--- config.mk ---
export PLATFORM = asap7
export DESIGN_NAME = carfield_domain_sequencer
export DESIGN_NICKNAME = d
export VERILOG_FILES = /design/src/rtl/carfield_domain_sequencer.sv
export SDC_FILE = /design/constraint.sdc
export NUM_CORES = 1
export LEC_CHECK = 0
export BUFFER_PORTS_ARGS = -buffer_cell BUFx2_ASAP7_75t_R
export CORE_UTILIZATION = 55
export CORNER = BC
export CTS_BUF_LIST = BUFx8_ASAP7_75t_R
export CTS_CLUSTER_DIAMETER = 20
export DETAILED_ROUTE_END_ITERATION = 6
export GPL_TIMING_DRIVEN = 0
export PLACE_DENSITY = 0.79
export SLEW_MARGIN = 25
export SYNTH_ARGS = -nofsm -noshare
export SYNTH_HDL_FRONTEND = slang
export SYNTH_SLANG_ARGS = --single-unit
export TNS_END_PERCENT = 30
--- constraint.sdc ---
# times in ps, capacitances in fF
create_clock -name clk_i -period 179 [get_ports clk_i]
set_input_delay 17.9 -clock clk_i [delete_from_list [all_inputs] [get_ports clk_i]]
set_output_delay 17.9 -clock clk_i [all_outputs]
set_load 1 [all_outputs]
--- src/rtl/carfield_domain_sequencer.sv ---
// Per-domain clock-gate / reset / isolation sequencer, one FSM and counter per domain.
// Optional isolation-ack timeout enabled by defining CARFIELD_DOMAIN_SEQ_TIMEOUT_EN.
module carfield_domain_sequencer #(
  parameter int unsigned NumDomains      = 6,
  parameter int unsigned ClkSettleCycles = 4,
  parameter int unsigned RstCycles       = 8,
  parameter int unsigned TimeoutCycles   = 1024
) (
  input  logic                  clk_i,
  input  logic                  rst_ni,
  input  logic [NumDomains-1:0] en_req_i,
  input  logic [NumDomains-1:0] iso_ack_i,
  output logic [NumDomains-1:0] domain_clk_en_o,
  output logic [NumDomains-1:0] domain_rsts_n_o,
  output logic [NumDomains-1:0] domain_iso_o,
  output logic [NumDomains-1:0] domain_on_o,
  output logic [NumDomains-1:0] busy_o,
  output logic [NumDomains-1:0] timeout_o
);

  localparam int unsigned SeqMax = (ClkSettleCycles > RstCycles) ? ClkSettleCycles : RstCycles;
  localparam int unsigned CntMax = (SeqMax > TimeoutCycles) ? SeqMax : TimeoutCycles;
  localparam int unsigned CntW   = $clog2(CntMax) + 1;

  localparam logic [CntW-1:0] SettleLast = CntW'(ClkSettleCycles - 1);
  localparam logic [CntW-1:0] RstLast    = CntW'(RstCycles - 1);
  localparam logic [CntW-1:0] CntOne     = CntW'(1);
`ifdef CARFIELD_DOMAIN_SEQ_TIMEOUT_EN
  localparam logic [CntW-1:0] TimeoutLast = CntW'(TimeoutCycles - 1);
`endif

  typedef enum logic [2:0] {StOff, StClkOn, StRun, StIsolate, StRst} state_e;

  for (genvar d = 0; d < NumDomains; d++) begin : g_dom
    state_e          r_state, w_state_d;
    logic [CntW-1:0] r_cnt, w_cnt_d;
    logic [4:0]      r_out, w_out;  // {clk_en, rsts_n, iso, on, busy}
`ifdef CARFIELD_DOMAIN_SEQ_TIMEOUT_EN
    logic            w_tmo_set;
    logic            r_tmo;
`endif

    always_comb begin
      w_state_d = r_state;
      w_cnt_d   = r_cnt;
`ifdef CARFIELD_DOMAIN_SEQ_TIMEOUT_EN
      w_tmo_set = 1'b0;
`endif
      unique case (r_state)
        StOff: begin
          if (en_req_i[d]) begin
            w_state_d = StClkOn;
            w_cnt_d   = '0;
          end
        end
        StClkOn: begin
          if (r_cnt == SettleLast) begin
            w_state_d = StRun;
            w_cnt_d   = '0;
          end else begin
            w_cnt_d = r_cnt + CntOne;
          end
        end
        StRun: begin
          if (!en_req_i[d]) begin
            w_state_d = StIsolate;
            w_cnt_d   = '0;
          end
        end
        StIsolate: begin
          // A same-cycle ack beats the timeout, so no flag is raised.
          if (iso_ack_i[d]) begin
            w_state_d = StRst;
            w_cnt_d   = '0;
          end
`ifdef CARFIELD_DOMAIN_SEQ_TIMEOUT_EN
          else if (r_cnt == TimeoutLast) begin
            w_state_d = StRst;
            w_cnt_d   = '0;
            w_tmo_set = 1'b1;
          end else begin
            w_cnt_d = r_cnt + CntOne;
          end
`endif
        end
        StRst: begin
          if (r_cnt == RstLast) begin
            w_state_d = StOff;
            w_cnt_d   = '0;
          end else begin
            w_cnt_d = r_cnt + CntOne;
          end
        end
        default: begin
          w_state_d = StOff;
          w_cnt_d   = '0;
        end
      endcase
    end

    // Outputs are decoded from the next state and registered, so every pin comes off a flop.
    always_comb begin
      w_out = 5'b00100;
      unique case (w_state_d)
        StOff:     w_out = 5'b00100;
        StClkOn:   w_out = 5'b10101;
        StRun:     w_out = 5'b11010;
        StIsolate: w_out = 5'b11101;
        StRst:     w_out = 5'b10101;
        default:   w_out = 5'b00100;
      endcase
    end

    always_ff @(posedge clk_i or negedge rst_ni) begin
      if (!rst_ni) begin
        r_state <= StOff;
        r_cnt   <= '0;
        r_out   <= 5'b00100;
      end else begin
        r_state <= w_state_d;
        r_cnt   <= w_cnt_d;
        r_out   <= w_out;
      end
    end

    assign domain_clk_en_o[d] = r_out[4];
    assign domain_rsts_n_o[d] = r_out[3];
    assign domain_iso_o[d]    = r_out[2];
    assign domain_on_o[d]     = r_out[1];
    assign busy_o[d]          = r_out[0];

`ifdef CARFIELD_DOMAIN_SEQ_TIMEOUT_EN
    always_ff @(posedge clk_i or negedge rst_ni) begin
      if (!rst_ni) begin
        r_tmo <= 1'b0;
      end else if (w_tmo_set) begin
        r_tmo <= 1'b1;
      end else if ((w_state_d == StRun) && (r_state != StRun)) begin
        r_tmo <= 1'b0;
      end
    end
    assign timeout_o[d] = r_tmo;
`else
    assign timeout_o[d] = 1'b0;
`endif
  end

endmodule

--- asap7_excerpts/config.mk ---
# Excerpt of asap7/config.mk
# A value set with ?= is a default, which the design's own settings replace.
export DONT_USE_CELLS          = *x1p*_ASAP7* *xp*_ASAP7*
export DONT_USE_CELLS          += SDF* ICG*
export MIN_ROUTING_LAYER       ?= M2
export MIN_CLK_ROUTING_LAYER   ?= M4
export MAX_ROUTING_LAYER       ?= M7
--- asap7_excerpts/tech.lef ---
# Excerpt of asap7/lef/asap7_tech_1x_201209.lef
LAYER M1
  TYPE ROUTING ;
  DIRECTION VERTICAL ;
  PITCH 0.036 ;
  WIDTH 0.018 ;
END M1
LAYER M2
  TYPE ROUTING ;
  DIRECTION HORIZONTAL ;
  WIDTH 0.018 ;
  PITCH 0.045 0.036 ;
END M2
LAYER M3
  TYPE ROUTING ;
  DIRECTION VERTICAL ;
  PITCH 0.036 ;
  WIDTH 0.018 ;
END M3
LAYER M4
  TYPE ROUTING ;
  DIRECTION HORIZONTAL ;
  PITCH 0.048 ;
  WIDTH 0.024 ;
END M4
LAYER M5
  TYPE ROUTING ;
  DIRECTION VERTICAL ;
  PITCH 0.048 ;
  WIDTH 0.024 ;
END M5
LAYER M6
  TYPE ROUTING ;
  DIRECTION HORIZONTAL ;
  PITCH 0.064 ;
  WIDTH 0.032 ;
END M6
LAYER M7
  TYPE ROUTING ;
  DIRECTION VERTICAL ;
  PITCH 0.064 ;
  WIDTH 0.032 ;
  TYPE ROUTING ;
  DIRECTION VERTICAL ;
END M7
# Excerpt of asap7/lef/asap7sc7p5t_28_R_1x_220121a.lef
SITE asap7sc7p5t
  CLASS CORE ;
  SIZE 0.054 BY 0.270 ;
END asap7sc7p5t
--- asap7_excerpts/setRC.tcl ---
# Excerpt of asap7/setRC.tcl
# Resistance in kohm and capacitance in fF, per um of wire. Final timing uses extracted values instead.
set_layer_rc -layer M2 -resistance 4.62311E-02 -capacitance 1.84542E-01
set_layer_rc -layer M3 -resistance 3.63251E-02 -capacitance 1.53955E-01
set_layer_rc -layer M4 -resistance 2.03083E-02 -capacitance 1.89434E-01
set_layer_rc -layer M5 -resistance 1.93005E-02 -capacitance 1.71593E-01
set_layer_rc -layer M6 -resistance 1.18619E-02 -capacitance 1.76146E-01
set_layer_rc -layer M7 -resistance 1.25311E-02 -capacitance 1.47030E-01
set_wire_rc -signal -resistance 3.23151E-02 -capacitance 1.73323E-01
set_wire_rc -clock -resistance 5.13971E-02 -capacitance 1.44549E-01
--- asap7_excerpts/cells.lib ---
/* An excerpt, not the whole library; the values are those that the flow read. It holds, for a
   selection of cell families, the type with the most total area after synthesis (run 1). It also
   covers part of the worst setup path after layout (run 1). Delay tables are given for some arcs of
   that path, cut to the rows and columns near its slews and loads. Of an arc's conditions, only
   those that set its delay on the path are kept. Further tables are examples, with their first few
   index points only. Units and nominal conditions, the same in each file, are given once. Other
   cells, attributes and tables are omitted. */
/* asap7/lib/NLDM/asap7sc7p5t_AO_RVT_FF_nldm_211120.lib.gz */
library (asap7sc7p5t_AO_RVT_FF_nldm_211120) {
  delay_model : table_lookup;
  capacitive_load_unit (1,ff);
  leakage_power_unit : "1pW";
  time_unit : "1ps";
  voltage_unit : "1V";
  nom_temperature : 0;
  nom_voltage : 0.77;
  operating_conditions (PVT_0P77V_0C) {
    process : 1;
    temperature : 0;
    voltage : 0.77;
  }
  cell (AO21x1_ASAP7_75t_R) {
    area : 0.08748;
    leakage_power () {
      value : 82.0151;
    }
    pin (Y) {
      direction : output;
      function : "(A1 * A2) + (B)";
    }
    pin (A1) {
      direction : input;
      capacitance : 0.620008;
      rise_capacitance : 0.620008;
      fall_capacitance : 0.611597;
    }
    pin (A2) {
      direction : input;
      capacitance : 0.634173;
      rise_capacitance : 0.634173;
      fall_capacitance : 0.634001;
    }
    pin (B) {
      direction : input;
      capacitance : 0.634463;
      rise_capacitance : 0.626818;
      fall_capacitance : 0.634463;
    }
  }
}
/* asap7/lib/NLDM/asap7sc7p5t_INVBUF_RVT_FF_nldm_220122.lib.gz */
library (asap7sc7p5t_INVBUF_RVT_FF_nldm_211120) {
  lu_table_template (delay_template_7x7_x1) {
    variable_1 : input_net_transition;
    variable_2 : total_output_net_capacitance;
  }
  cell (BUFx3_ASAP7_75t_R) {
    area : 0.08748;
    pin (Y) {
      direction : output;
      function : "A";
      timing () {
        related_pin : "A";
        timing_sense : positive_unate;
        timing_type : combinational;
        cell_fall (delay_template_7x7_x1) {
          index_1 ("5, 10, 20");
          index_2 ("2.88, 5.76, 11.52");
          values ( \
            "13.7857, 16.5021, 21.2998", \
            "15.4008, 18.1104, 22.91", \
            "18.4813, 21.196, 26.0084" \
          );
        }
      }
    }
    pin (A) {
      direction : input;
      capacitance : 0.693513;
      rise_capacitance : 0.693366;
      fall_capacitance : 0.693513;
    }
  }
  cell (INVx1_ASAP7_75t_R) {
    area : 0.04374;
    leakage_power () {
      value : 32.6162;
    }
    pin (Y) {
      direction : output;
      function : "!A";
    }
    pin (A) {
      direction : input;
      capacitance : 0.683716;
      rise_capacitance : 0.683678;
      fall_capacitance : 0.683716;
    }
  }
}
/* asap7/lib/NLDM/asap7sc7p5t_OA_RVT_FF_nldm_211120.lib.gz */
library (asap7sc7p5t_OA_RVT_FF_nldm_211120) {
  lu_table_template (delay_template_7x7_x1) {
    variable_1 : input_net_transition;
    variable_2 : total_output_net_capacitance;
  }
  cell (OAI21x1_ASAP7_75t_R) {
    area : 0.11664;
    pin (Y) {
      direction : output;
      function : "(!A1 * !A2) + (!B)";
      timing () {
        related_pin : "A2";
        timing_sense : negative_unate;
        timing_type : combinational;
        cell_rise (delay_template_7x7_x1) {
          index_1 ("10, 20");
          index_2 ("0.72, 1.44, 2.88");
          values ( \
            "8.79694, 10.7015, 14.4116", \
            "10.6223, 12.7978, 16.8088" \
          );
        }
      }
    }
    pin (A1) {
      direction : input;
      capacitance : 1.23921;
      rise_capacitance : 1.23921;
      fall_capacitance : 1.22492;
    }
    pin (A2) {
      direction : input;
      capacitance : 1.07892;
      rise_capacitance : 1.07761;
      fall_capacitance : 1.07892;
    }
    pin (B) {
      direction : input;
      capacitance : 1.37889;
      rise_capacitance : 1.37827;
      fall_capacitance : 1.37889;
    }
  }
}
/* asap7/lib/NLDM/asap7sc7p5t_SIMPLE_RVT_FF_nldm_211120.lib.gz */
library (asap7sc7p5t_SIMPLE_RVT_FF_nldm_250407) {
  lu_table_template (delay_template_7x7) {
    variable_1 : input_net_transition;
    variable_2 : total_output_net_capacitance;
  }
  cell (AND4x1_ASAP7_75t_R) {
    area : 0.10206;
    cell_leakage_power : 60.849;
    leakage_power () {
      value : 60.849;
    }
    pin (Y) {
      direction : output;
      function : "(A * B * C * D)";
    }
    pin (A) {
      direction : input;
      capacitance : 0.65759;
      rise_capacitance : 0.656388;
      fall_capacitance : 0.65759;
    }
    pin (B) {
      direction : input;
      capacitance : 0.613859;
      rise_capacitance : 0.613859;
      fall_capacitance : 0.603316;
    }
    pin (C) {
      direction : input;
      capacitance : 0.612111;
      rise_capacitance : 0.612111;
      fall_capacitance : 0.600632;
    }
    pin (D) {
      direction : input;
      capacitance : 0.630056;
      rise_capacitance : 0.630056;
      fall_capacitance : 0.617848;
    }
  }
  cell (OR3x1_ASAP7_75t_R) {
    area : 0.08748;
    cell_leakage_power : 72.8067;
    leakage_power () {
      value : 72.8067;
    }
    pin (Y) {
      direction : output;
      function : "(A) + (B) + (C)";
    }
    pin (A) {
      direction : input;
      capacitance : 0.653695;
      rise_capacitance : 0.653695;
      fall_capacitance : 0.652467;
    }
    pin (B) {
      direction : input;
      capacitance : 0.613187;
      rise_capacitance : 0.60146;
      fall_capacitance : 0.613187;
    }
    pin (C) {
      direction : input;
      capacitance : 0.646268;
      rise_capacitance : 0.633163;
      fall_capacitance : 0.646268;
    }
  }
  cell (XOR2x2_ASAP7_75t_R) {
    area : 0.16038;
    pin (Y) {
      direction : output;
      function : "(A * !B) + (!A * B)";
      timing () {
        related_pin : "B";
        timing_sense : positive_unate;
        timing_type : combinational;
        when : "!A";
        cell_fall (delay_template_7x7) {
          index_1 ("20, 40");
          index_2 ("1.44, 2.88");
          values ( \
            "22.293, 24.8665", \
            "26.215, 28.8467" \
          );
        }
      }
    }
    pin (A) {
      direction : input;
      capacitance : 0.995826;
      rise_capacitance : 0.918719;
      fall_capacitance : 0.995826;
    }
    pin (B) {
      direction : input;
      capacitance : 1.08174;
      rise_capacitance : 1.08174;
      fall_capacitance : 1.0752;
    }
  }
}
/* asap7/lib/NLDM/asap7sc7p5t_SEQ_RVT_FF_nldm_220123.lib */
library (asap7sc7p5t_SEQ_RVT_FF_nldm_220123) {
  lu_table_template (delay_template_7x7) {
    variable_1 : input_net_transition;
    variable_2 : total_output_net_capacitance;
  }
  power_lut_template (passive_power_template_7x1) {
    variable_1 : input_transition_time;
  }
  cell (DFFASRHQNx1_ASAP7_75t_R) {
    area : 0.37908;
    leakage_power () {
      value : 190.671;
    }
    pin (QN) {
      direction : output;
      function : "IQN";
      timing () {
        related_pin : "CLK";
        timing_sense : non_unate;
        timing_type : rising_edge;
        cell_fall (delay_template_7x7) {
          index_1 ("10, 20");
          index_2 ("2.88, 5.76");
          values ( \
            "48.2945, 57.9249", \
            "51.0991, 60.73" \
          );
        }
      }
    }
    pin (CLK) {
      direction : input;
      capacitance : 0.503152;
      rise_capacitance : 0.503152;
      fall_capacitance : 0.502958;
      internal_power () {
        when : "(!D * !RESETN * !SETN * !QN)";
        rise_power (passive_power_template_7x1) {
          index_1 ("5, 10");
          values ( \
            "0.3345, 0.32966" \
          );
        }
      }
    }
    pin (D) {
      direction : input;
      capacitance : 0.623429;
      rise_capacitance : 0.623429;
      fall_capacitance : 0.620511;
    }
    pin (RESETN) {
      direction : input;
      capacitance : 0.802909;
      rise_capacitance : 0.802909;
      fall_capacitance : 0.800303;
    }
    pin (SETN) {
      direction : input;
      capacitance : 1.16446;
      rise_capacitance : 1.16211;
      fall_capacitance : 1.16446;
    }
    ff (IQN,IQNN) {
      clear : "!SETN";
      clocked_on : "CLK";
      next_state : "!D";
      preset : "!RESETN";
    }
  }
}
=== The excerpt's cells in the synthesized netlist (run 1) ===
{| class="wikitable"
|+ Cells by type
! library cell !! count !! total area (um^2)
|-
| DFFASRHQNx1 || 108 || 40.941
|-
| AO21x1 || 46 || 4.024
|-
| INVx1 || 86 || 3.762
|-
| OR3x1 || 41 || 3.587
|-
| AND4x1 || 33 || 3.368
|-
| OAI21x1 || 24 || 2.799
|-
| XOR2x2 || 14 || 2.245
|-
| BUFx3 || 5 || 0.437
|-
| other types (30) || 261 || 25.486
|-
| total || 618 || 86.649
|}

=== Slew, load and delay along the final worst setup path (run 1) ===
Extracted parasitics: loads include the wires, and delays are computed at the effective capacitance, not at the whole load.

* Path type: reg-to-reg
* Clock arrival at the launching flip-flop: 41.4 ps

{| class="wikitable"
|+ Arc by arc
! library cell !! pins !! transitions !! input wire delay (ps) !! input slew (ps) !! fanout !! output load (fF) !! cell delay (ps) !! arrival at the output (ps)
|-
| DFFASRHQNx1 || CLK to QN || rise to fall || 0.0 || 14.0 || 3 || 3.86 || 52.5 || 93.9
|-
| XOR2x2 || B to Y || fall to fall || 0.4 || 33.0 || 3 || 2.44 || 26.6 || 120.8
|-
| AO221x2 || B1 to Y || fall to fall || 0.3 || 11.6 || 4 || 3.25 || 28.6 || 149.7
|-
| OR5x1 || B to Y || fall to fall || 0.7 || 15.7 || 1 || 0.70 || 29.7 || 180.1
|-
| BUFx3 || A to Y || fall to fall || 0.0 || 11.4 || 7 || 6.14 || 18.4 || 198.5
|-
| OAI21x1 || A2 to Y || fall to rise || 1.0 || 14.5 || 1 || 0.75 || 9.7 || 209.2
|-
| AND3x2 || C to Y || rise to rise || 0.1 || 14.0 || 1 || 0.83 || 20.8 || 230.0
|}

* Arrival time: 230.1 ps
* Required time: 207.7 ps
* Slack: -22.4 ps

==> results of run 1 <==
Yosys cell counts (all sizes together) (14+ instances only):
master,n,area [um2]
DFFASRHQN,108,40.9
OR4,17,1.74
AND2,30,2.62
AND3,35,3.08
AO21,46,4.02
AND4,33,3.37
OR2,23,2.04
OR3,45,4.02
OA211,20,2.33
NAND2,24,2.10
OAI21,24,2.80
BUF,31,2.41
NOR2,22,1.92
INV,92,4.13
XOR2,14,2.25
area by class of cell:
| class | instances | area [um2] | share of cell area |
|---|---|---|---|
| multi-input combinational | 385 | 39.7 | 0.359 |
| tap | 92 | 2.68 | 0.0243 |
| tie | 114 | 4.99 | 0.0451 |
| clock buffer | 10 | 1.75 | 0.0158 |
| timing repair buffer | 150 | 13.0 | 0.118 |
| buffer | 31 | 2.81 | 0.0255 |
| inverter | 92 | 4.26 | 0.0385 |
| sequential | 108 | 40.9 | 0.370 |
| clock inverter | 6 | 0.394 | 0.00356 |
tightest hold or removal path, cell delays in order:
cell and delay, ps:
BUFx2 11, NAND2x1 8, AOI21x1 13, INVx1 6
repair_timing:
action,CTS,global route
endpoints found under the hold margin,31,0
cloned,5,0
pin swaps,61,42
gates resized for setup,27,11
hold buffers,6,0
setup buffers,75,19
endpoints found under the setup margin,77,69
cell families (layout without fill, tap and decap cells):
kind of cell,count (synthesis),after routing
AND/OR/NAND/NOR,242,242
AO/OA/AOI/OAI,129,129
buffers and inverters,123,289
flip-flops,108,108
XOR/XNOR,14,14
other,2,114
cells in the final DEF (no fill, tap or decap), types with 5 or more instances in the layout:
master       netlist  layout
OAI21x1           24      24
TIEHIx1            1     108
OR3x1             41      41
INVx1             86      85
DFFASRHQNx1      108     108
AO22x1             5       5
BUFx8              0      10
AND3x1            34      32
OA211x2           20      20
NAND2x1           24      24
BUFx6f             1       8
BUFx3              5     106
OA21x2             9       9
INVx2              5       6
AO32x1             5       5
OR5x1              5       5
OR2x2             22      22
NOR2x1            22      22
XOR2x2            14      14
TIELOx1            1       6
OR4x1             17      17
AND4x1            33      29
BUFx2             25      65
AND2x2            30      29
AO21x1            46      46
stage by stage:
stage | hold slack [ps] | setup WS (ps) | instance area (um2)
floorplan | -7.89 | -18.0 | 91.6
global placement | 40.7 | -29.5 | 97.4
detailed placement | 28.4 | -26.9 | 98.1
CTS | 0.752 | -20.3 | 108
global route | 1.12 | -24.0 | 111
finish | 1.92 | -22.4 | 111
per-layer routing:
layer  track usage  vias to the layer above
M1               -                     2559
M2           0.208                     3580
M3           0.211                      400
M4          0.0263                       37
M5          0.0204                        0
M6               0                        0
M7               0                        -
where the power goes:
group,switching [uW],leakage (uW),internal [uW]
logic,1150,0.0498,1270
registers,158,0.0115,993
clock network,308,0.00177,268
registers in the layout (all words and copies together), names as in the netlist:
register	flops
g_dom.r_state	13
g_dom.r_cnt	66
g_dom.r_out	29
worst paths after layout:
check                                   from                  to  slack [ps]  cells past startpoint
min in group asynchronous             rst_ni   g_dom[4].r_out[2]           8                      4
min reg2reg                g_dom[5].r_cnt[6]   g_dom[5].r_cnt[6]          43                      1
max                        g_dom[2].r_out[3]  g_dom[2].r_cnt[10]         -22                      6
max in group asynchronous             rst_ni   g_dom[3].r_cnt[4]         107                      5
min                             iso_ack_i[4]   g_dom[4].r_out[3]           2                      4
max reg2reg                g_dom[2].r_out[3]  g_dom[2].r_cnt[10]         -22                      6
==> metrics.md, run 1 <==
| Metric | Value |
|---|---|
| Final Non-Filler Cells | `988` |
| # IOs | `50` |
| Outcome | `complete, but fails checks` |
| Die ar. | `212 um2` |
| Hold WC Path Type | `primary input to flip-flop` |
| Adder-cell area share of the yosys netlist | `0` |
| Post-synth ARST share | `1.00` |
| M4 WL | `169 um` |
| Synth warn | `1` |
| Critical-path top delay cell | `DFFASRHQNx1` |
| GP Congestion | `0.577` |
| Largest family of logic cells by synthesized area | `simple AND/OR/NAND/NOR gates` |
| Synth unique cells | `38` |
| Crit-path cells | `XOR2x2, AO221x2, OR5x1, BUFx3, OAI21x1, AND3x2` |
| Avg Inst Size Synth | `0.140 um2` |
| Share of layout cells above drive strength 1 | `0.355` |
| Worst endpoint required time | `208 ps` |
| Gr ovfl total | `0` |
| CTS max path bufs | `2` |
| DRT iter0 DRCs | `205` |
| HPWL after detailed placement | `1080 um` |
| Die W | `around 15 um` |
| Crit path max-delay family | `flip-flops` |
| CTS Sinks | `108` |
| Via Count | `between 6,000 and 7,000` |
| Synth Flop Type | `DFFASRHQNx1` |
| Tcrit/Tclk final | `1.13` |
| M3 Wirelength | `891 um` |
| Highest metal used | `M5` |
| Setup tns final | `-411 ps` |
| Clk_skew | `between 3 and 4 ps` |
| Static Leak | `roughly 0.063 uW` |
| Simple-gate portion of the synthesized area | `0.261` |
| Wire per inst | `about 1.7 um` |
| Inst Count DP | `867` |
| Peak VDD IR | `10.1 mV` |
| Largest net degree at the start of global routing | `49` |
| Buf/Inv on CP | `1` |
| Power Dens Cells | `approximately 37,000 nW/um2` |
| Fin crit period | `about 200 ps` |
| Area Growth Syn to Fin | `27.6%` |
| Failing checks | `setup timing` |
| CTS tree | `built` |
| Root Buffer | `BUFx8` |
| XOR/XNOR Fraction of Synth Area | `0.0259` |
| DR pass1 iterations | `4` |
| WP data arrival | `around 230 ps` |
| Slew margin rel. | `0.707` |
| RSZ-0062 raised after global routing | `yes` |
| Final net count | `between 900 and 1,000` |
| Routed length on M2 | `567 um` |
| Compound-gate portion of the synthesized area | `0.165` |
| Vias per std cell | `between 6 and 7` |
| Final core utilization | `0.714` |
| Fmax | `about 5000 MHz` |
| Inserted Diodes | `0` |
| Setup crit end kind | `flip-flop` |
| Synthesized cell area | `approximately 87 um2` |
| Worst skew pair latency | `43 ps` |
| # fillers | `around 770` |
| Worst-margin pin slew | `between 90 and 100 ps` |
| Count of final setup violators | `54` |
| Core outline area | `155 um2` |
| Slowest Stage Delay on Critical Path | `52 ps` |
| Register area share after synthesis | `0.472` |
| CP Max Fanout | `7` |
| GRT Util Overall | `0.0961` |
| Final Power | `4140 uW` |
| Post-DRT Antenna Nets | `0` |
| DRC errors left | `0` |
| Num CTS Buffers | `9` |
| First-pass GRT wire length | `2710 um` |
| Final number of hold-violating endpoints | `0` |
| Synth Register Bits | `108` |
| Crit path launch type | `flip-flop` |
| Setup CP Type | `flip-flop to flip-flop` |
| PortBufs | `43` |
| Synth Instances | `618` |
| Die Height | `14.6 um` |
| Final Max Slew Viols | `0` |
| Htree depth | `3` |
| Routed wire length | `1650 um` |
| Vias in the first global route | `6,032` |
| Crit path setup slack, layout | `-22.4 ps` |
| Clock transition at the registers of the reported paths | `15 ps` |
| Max-Cap Viols | `0` |
| Rows | `46` |
| Initial Util | `0.559` |
Power figures use the tool's default switching activity.
==> run 2: changes to the inputs <==
Settings changed: ABC_AREA from default to 1, PLACE_DENSITY 0.79 to 0.78.
==> metrics.md, run 2 <==
| Metric | Value |
|---|---|
| Synth top area cells | `DFFASRHQNx1 44%, INVx1 6.3%, NAND2x1 6.1%` |
| CP Max Fanout | `5` |
| Wire per inst | `1.51 um` |
| Slowest Stage Delay on Critical Path | `slightly above 50 ps` |
| NetSw | `2020 uW` |
| Routed wire length | `1540 um` |
| Final Power | `roughly 4700 uW` |
| Die W | `approximately 15 um` |
| Crit path setup slack, layout | `-17.2 ps` |
| Setup tns final | `-164 ps` |
| Tcrit/Tclk final | `1.10` |
| # IOs | `50` |
| Worst-margin pin slew | `69.1 ps` |
| Inserted Diodes | `0` |
| Register area share after synthesis | `0.440` |
| Most Used Layer, Global Route | `M2` |
| Synth Register Bits | `108` |
| Crit path launch type | `flip-flop` |
| Most common cell after layout, fill and taps aside | `INVx1` |
| Crit-path cells | `INVx3, NOR2x2, NAND2x2, NOR2x2, INVx2, OAI21x1, BUFx6f, BUFx6f, OAI21x1, AND3x1` |
| Peak VDD IR | `11.8 mV` |
| Slew margin rel. | `0.784` |
| Count of final setup violators | `17` |
| CTS Sinks | `~110` |
| Htree depth | `3` |
| Die ar. | `225 um2` |
| CTS tree | `built` |
| Final net count | `935` |
| Area share of the largest cell type after synthesis | `0.440` |
| Clock power share | `0.115` |
| HPWL after detailed placement | `between 1000 and 1500 um` |
| DRC errors left | `0` |
| Max reg flops | `66` |
| Rows | `between 40 and 50` |
| Final number of hold-violating endpoints | `0` |
| Max-Cap Viols | `0` |
| DR pass1 iterations | `3` |
| Initial Util | `0.565` |
| Outcome | `complete, but fails checks` |
| Core outline area | `~160 um2` |
| Fmax | `5100 MHz` |
| Setup crit end kind | `flip-flop` |
| Cell accounting for the most synthesized area | `DFFASRHQNx1` |
| Worst endpoint required time | `between 200 and 250 ps` |
| Sequential cell area | `roughly 40 um2` |
| Num CTS Buffers | `9` |
| Synth Flop Type | `DFFASRHQNx1` |
| First-pass GRT wire length | `2540 um` |
| Top Registers | `g_dom.r_cnt: 66 flops, g_dom.r_out: 29 flops, g_dom.r_state: 13 flops` |
| Fin crit period | `196 ps` |
| CTS max path bufs | `2` |
| Final Max Slew Viols | `0` |
| Post-synth ARST share | `1.00` |
| Via Count | `~6,300` |
| Vias in the first global route | `5,857` |
| Failing checks | `setup timing` |
| Static Leak | `0.0639 uW` |
| Synthesized cell area | `roughly 93 um2` |
| Grt M3 use | `0.179` |
| Clk_skew | `~3.2 ps` |
| Synth unique cells | `34` |
| Sequential Power Share | `0.293` |
| Synth Instances | `roughly 670` |
| Die Height | `15 um` |
| PortBufs | `43` |
| GRT Util Overall | `0.0834` |
| Power Dens Cells | `40,900 nW/um2` |
| Area Growth Syn to Fin | `24.7%` |
| Share of layout cells above drive strength 1 | `0.315` |
| Vias per std cell | `6.19` |
| Hold WC Path Type | `primary input to flip-flop` |
| Cell with the most instances after synthesis | `INVx1` |
| Synth warn | `1` |
| GR Util M4 | `0.0226` |
| Critical-path top delay cell | `DFFASRHQNx1` |
| WP data arrival | `224 ps` |
| Setup CP Type | `flip-flop to flip-flop` |
| Largest net degree at the start of global routing | `39` |
| Gr ovfl total | `0` |
| Top cells by instance count after synthesis | `133 x INVx1, 108 x DFFASRHQNx1, 65 x NAND2x1, 56 x NOR2x1, 37 x AND3x1` |
| Worst skew pair latency | `42 ps` |
| DRT iter0 DRCs | `115` |
| Pint | `2720 uW` |
| Post-DRT Antenna Nets | `0` |
| Avg Inst Size Synth | `0.138 um2` |
| RSZ-0062 raised after global routing | `yes` |
| GP Congestion | `0.565` |
| Root Buffer | `BUFx8` |
| Leading cell types in the layout, fill and taps excluded | `124 x INVx1, 108 x DFFASRHQNx1, 108 x TIEHIx1, 72 x BUFx3, 62 x NAND2x1` |
| Switching share of total power | `0.427` |
| Largest Register | `g_dom.r_cnt` |
| Area occupied by multi-input gates | `45.3 um2` |
| Clock transition at the registers of the reported paths | `15 ps` |
| Logic pwr share | `0.592` |
| GR Layer Usage M2 | `0.182` |
| # fillers | `850` |
[run 2: final timing paths]
kind | from | end | slack (ps) | depth (start not counted)
worst max-delay path | g_dom[1].r_state[2] | g_dom[1].r_cnt[9] | -17 | 10
worst min-delay path | iso_ack_i[4] | g_dom[4].r_state[2] | 2 | 4
worst max register to register | g_dom[1].r_state[2] | g_dom[1].r_cnt[9] | -17 | 10
worst min register to register | g_dom[4].r_cnt[1] | g_dom[4].r_cnt[1] | 42 | 1
max in group asynchronous | rst_ni | g_dom[3].r_out[2] | 87 | 5
min in group asynchronous | rst_ni | g_dom[1].r_cnt[3] | 3 | 3
[run 2: layer usage]
layer,share of wire,routed length (um)
M7,0,0
M3,0.53,821
M2,0.37,567
M4,0.082,126
M6,0,0
M5,0.017,27
[run 2: final cells by class]
type	instances	area share
multi-input combinational	399	0.391
inverter	140	0.0560
clock buffer	9	0.0136
tie	114	0.0430
buffer	23	0.0196
clock inverter	7	0.00365
timing repair buffer	126	0.0966
tap	94	0.0237
sequential	108	0.353
[run 2: kinds of logic (layout without fill, tap and decap cells)]
family | after synthesis | in the layout | synth area share
AO/OA/AOI/OAI | 118 | 118 | 0.150
XOR/XNOR | 36 | 36 | 0.0621
buffers and inverters | 163 | 305 | 0.0880
flip-flops | 108 | 108 | 0.440
other | 2 | 114 | 0.000941
AND/OR/NAND/NOR | 245 | 245 | 0.258
[run 2: timing repair]
item,CTS,global route
cloned,1,2
endpoints found under the hold margin,32,0
setup buffers,39,36
resized for setup,30,34
pin swaps,20,28
endpoints found under the setup margin,63,58
hold buffers,4,0
[run 2: power groups by stage]
stage | Sequential [uW] | Combinational [uW] | Clock [uW]
3_5_place_dp | 1480 | 2240 | 0
3_3_place_gp | 1480 | 2200 | 0
4_1_cts | 1410 | 2550 | 550
6_report | 1390 | 2810 | 544
2_1_floorplan | 1450 | 1950 | 0
5_1_grt | 1410 | 2930 | 578
[run 2: per-stage QoR]
stage | std cells | cell area (um2) | setup slack, ps | util | hold WS [ps]
4_1_cts | 983 | 111 | -19.3 | 0.678 | 1.18
6_report | 1020 | 116 | -17.2 | 0.705 | 2.08
3_5_place_dp | 923 | 104 | -32.0 | 0.635 | 28.7
5_1_grt | 1020 | 116 | -23.5 | 0.705 | 0.703
2_1_floorplan | 784 | 97.9 | -19.3 | - | -7.89
3_3_place_gp | 921 | 104 | -37.7 | 0.631 | 36.4
[run 2: critical path, delay by kind of cell (launching register included)]
kind	cells	cell delay (ps)
AOI/OAI and AO/OA	2	23
and+or+nand+nor	4	55
DFF	1	52
buffers and inverters	4	50
==> run 3: changes to the inputs <==
Settings changed: ABC_AREA 1 to default, CORE_UTILIZATION 55 to 30, PLACE_DENSITY 0.78 to 0.5.
==> metrics.md, run 3 (synthesis gave the netlist of run 1 again) <==
| Metric | Value |
|---|---|
| Outcome | `complete, but fails checks` |
| Failing checks | `setup timing` |
| Sequential cell area | `roughly 41 um2` |
| CP Max Fanout | `6` |
| Final net count | `900` |
| Root Buffer | `BUFx8` |
| Min-delay src | `iso_ack_i[1]` |
| # fillers | `1,486` |
| Slew margin rel. | `0.680` |
| Hold depth | `3` |
| RR Endpoint | `g_dom[2].r_cnt[10]` |
| Worst r2r src | `g_dom[2].r_out[3]` |
| Pint | `2560 uW` |
| Gr ovfl total | `0` |
| Worst Hold End | `g_dom[1].r_state[2]` |
| Area occupied by multi-input gates | `roughly 40 um2` |
| RSZ-0062 raised after global routing | `yes` |
| Via Count | `6,362` |
| Grt M3 use | `0.116` |
| Switching share of total power | `0.391` |
| GR Layer Usage M2 | `0.129` |
| Worst skew pair latency | `approximately 45 ps` |
| Clock transition at the registers of the reported paths | `16 ps` |
| Fmax | `between 4000 and 5000 MHz` |
| Vias per std cell | `6.27` |
| Vias in the first global route | `5,897` |
| CTS tree | `built` |
| # IOs | `50` |
| Top Registers | `g_dom.r_cnt: 66 flops, g_dom.r_out: 29 flops, g_dom.r_state: 13 flops` |
| Peak VDD IR | `9.00 mV` |
| Share of layout cells above drive strength 1 | `0.361` |
| Die W | `19.0 um` |
| Die Height | `between 15 and 20 um` |
| Tcrit/Tclk final | `1.13` |
| Worst endpoint required time | `approximately 210 ps` |
| Max-Cap Viols | `0` |
| R2r setup slk | `-23 ps` |
| Final core utilization | `0.393` |
| Initial Util | `0.305` |
| Sequential Power Share | `0.280` |
| Inserted Diodes | `0` |
| HPWL after detailed placement | `around 1100 um` |
| Wire per inst | `1.62 um` |
| Routed wire length | `1650 um` |
| PortBufs | `between 40 and 50` |
| Setup CP Type | `flip-flop to flip-flop` |
| Crit path launch type | `flip-flop` |
| First-pass GRT wire length | `approximately 2700 um` |
| GRT Util Overall | `0.0560` |
| Clk_skew | `3.72 ps` |
| Leading cell types in the layout, fill and taps excluded | `108 x DFFASRHQNx1, 108 x TIEHIx1, 96 x BUFx3, 82 x INVx1, 66 x BUFx2` |
| Final Max Slew Viols | `0` |
| Rows | `62` |
| Area Growth Syn to Fin | `28.8%` |
| Logic pwr share | `0.569` |
| Fin crit period | `202 ps` |
| Num CTS Buffers | `9` |
| Most Used Layer, Global Route | `M2` |
| Count of final setup violators | `61` |
| DRC errors left | `0` |
| Crit path setup slack, layout | `-22.8 ps` |
| Die ar. | `361 um2` |
| Worst-margin pin slew | `102 ps` |
| Max reg flops | `66` |
| Setup crit end kind | `flip-flop` |
| Hold WC Path Type | `primary input to flip-flop` |
| GR Util M4 | `0.0125` |
| CTS max path bufs | `2` |
| GP Congestion | `0.516` |
| Static Leak | `0.0627 uW` |
| DRT iter0 DRCs | `154` |
| Clock power share | `0.151` |
| WP data arrival | `232 ps` |
| Htree depth | `3` |
| Core outline area | `284 um2` |
| DR pass1 iterations | `4` |
| Final number of hold-violating endpoints | `0` |
| Post-DRT Antenna Nets | `0` |
| Setup tns final | `-534 ps` |
| Worst-case reg-to-reg path depth | `6` |
| Largest net degree at the start of global routing | `39` |
| CTS Sinks | `108` |
| Power Dens Cells | `around 38,000 nW/um2` |
| NetSw | `between 1500 and 2000 uW` |
| Largest Register | `g_dom.r_cnt` |
==> run 3: cell type report <==
class | instances | area share
flip-flops and latches | 108 | 0.367
inverters | 92 | 0.0376
multi-input cells | 385 | 0.354
well taps | 124 | 0.0324
clock buffers | 10 | 0.0157
plain buffers | 31 | 0.0261
tie cells | 114 | 0.0447
clock inverters | 6 | 0.00914
repair buffers | 145 | 0.113
==> run 3: stage by stage <==
| step | total power [uW] | hold WS [ps] | setup WS (ps) | std cells | area (um2) |
|---|---|---|---|---|---|
| 5_1_grt | 4380 | 3.62 | -28.5 | 1015 | 112 |
| 3_5_place_dp | 3120 | 29.6 | -26.8 | 899 | 99.0 |
| 6_report | 4210 | 4.27 | -22.8 | 1015 | 112 |
| 2_1_floorplan | 2790 | -7.89 | -18.0 | 730 | 91.6 |
| 3_3_place_gp | 3110 | 42.0 | -47.6 | 897 | 98.4 |
| 4_1_cts | 4160 | 2.74 | -23.0 | 997 | 110 |
==> run 3: critical path, stage by stage (launching register included) <==
cell and delay (ps):
DFFASRHQNx1 54, XOR2x2 26, AO221x2 28, OR5x1 30
BUFx3 18, OAI21x1 9, AND3x2 21
==> run 3: layer usage <==
layer | vias to the layer above | wire length [um]
M1 | 2550 | -
M2 | 3607 | 715
M3 | 164 | 821
M4 | 41 | 68
M5 | 0 | 39
M6 | 0 | 0
M7 | - | 0
==> run 3: worst max-delay path by stage <==
stage	start	endpoint	slack [ps]	cells past startpoint
after floorplan	g_dom[2].r_out[3]	g_dom[2].r_cnt[10]	-18	6
after global placement	rst_ni	g_dom[2].r_out[2]	-48	1
after detailed placement	g_dom[2].r_out[3]	g_dom[2].r_cnt[10]	-27	6
after CTS	g_dom[2].r_out[3]	g_dom[2].r_cnt[10]	-23	6
after global routing	g_dom[2].r_out[3]	g_dom[2].r_cnt[10]	-28	6
final	g_dom[2].r_out[3]	g_dom[2].r_cnt[10]	-23	6
==> run 3: power by group through the flow <==
stage / Sequential, uW / Combinational, uW / Clock [uW]
floorplan: 1210 / 1580 / 0
CTS: 1190 / 2320 / 653
finish: 1180 / 2400 / 635
global placement: 1250 / 1860 / 0
global route: 1190 / 2510 / 676
detailed placement: 1240 / 1870 / 0
==> run 3: repair_timing <==
item,4_1_cts,5_1_grt
endpoints found under the setup margin,80,74
hold endpoints to repair,35,0
setup buffers,70,18
gates resized for setup,33,10
pin swaps,62,36
hold buffers,7,0
gates cloned,5,0
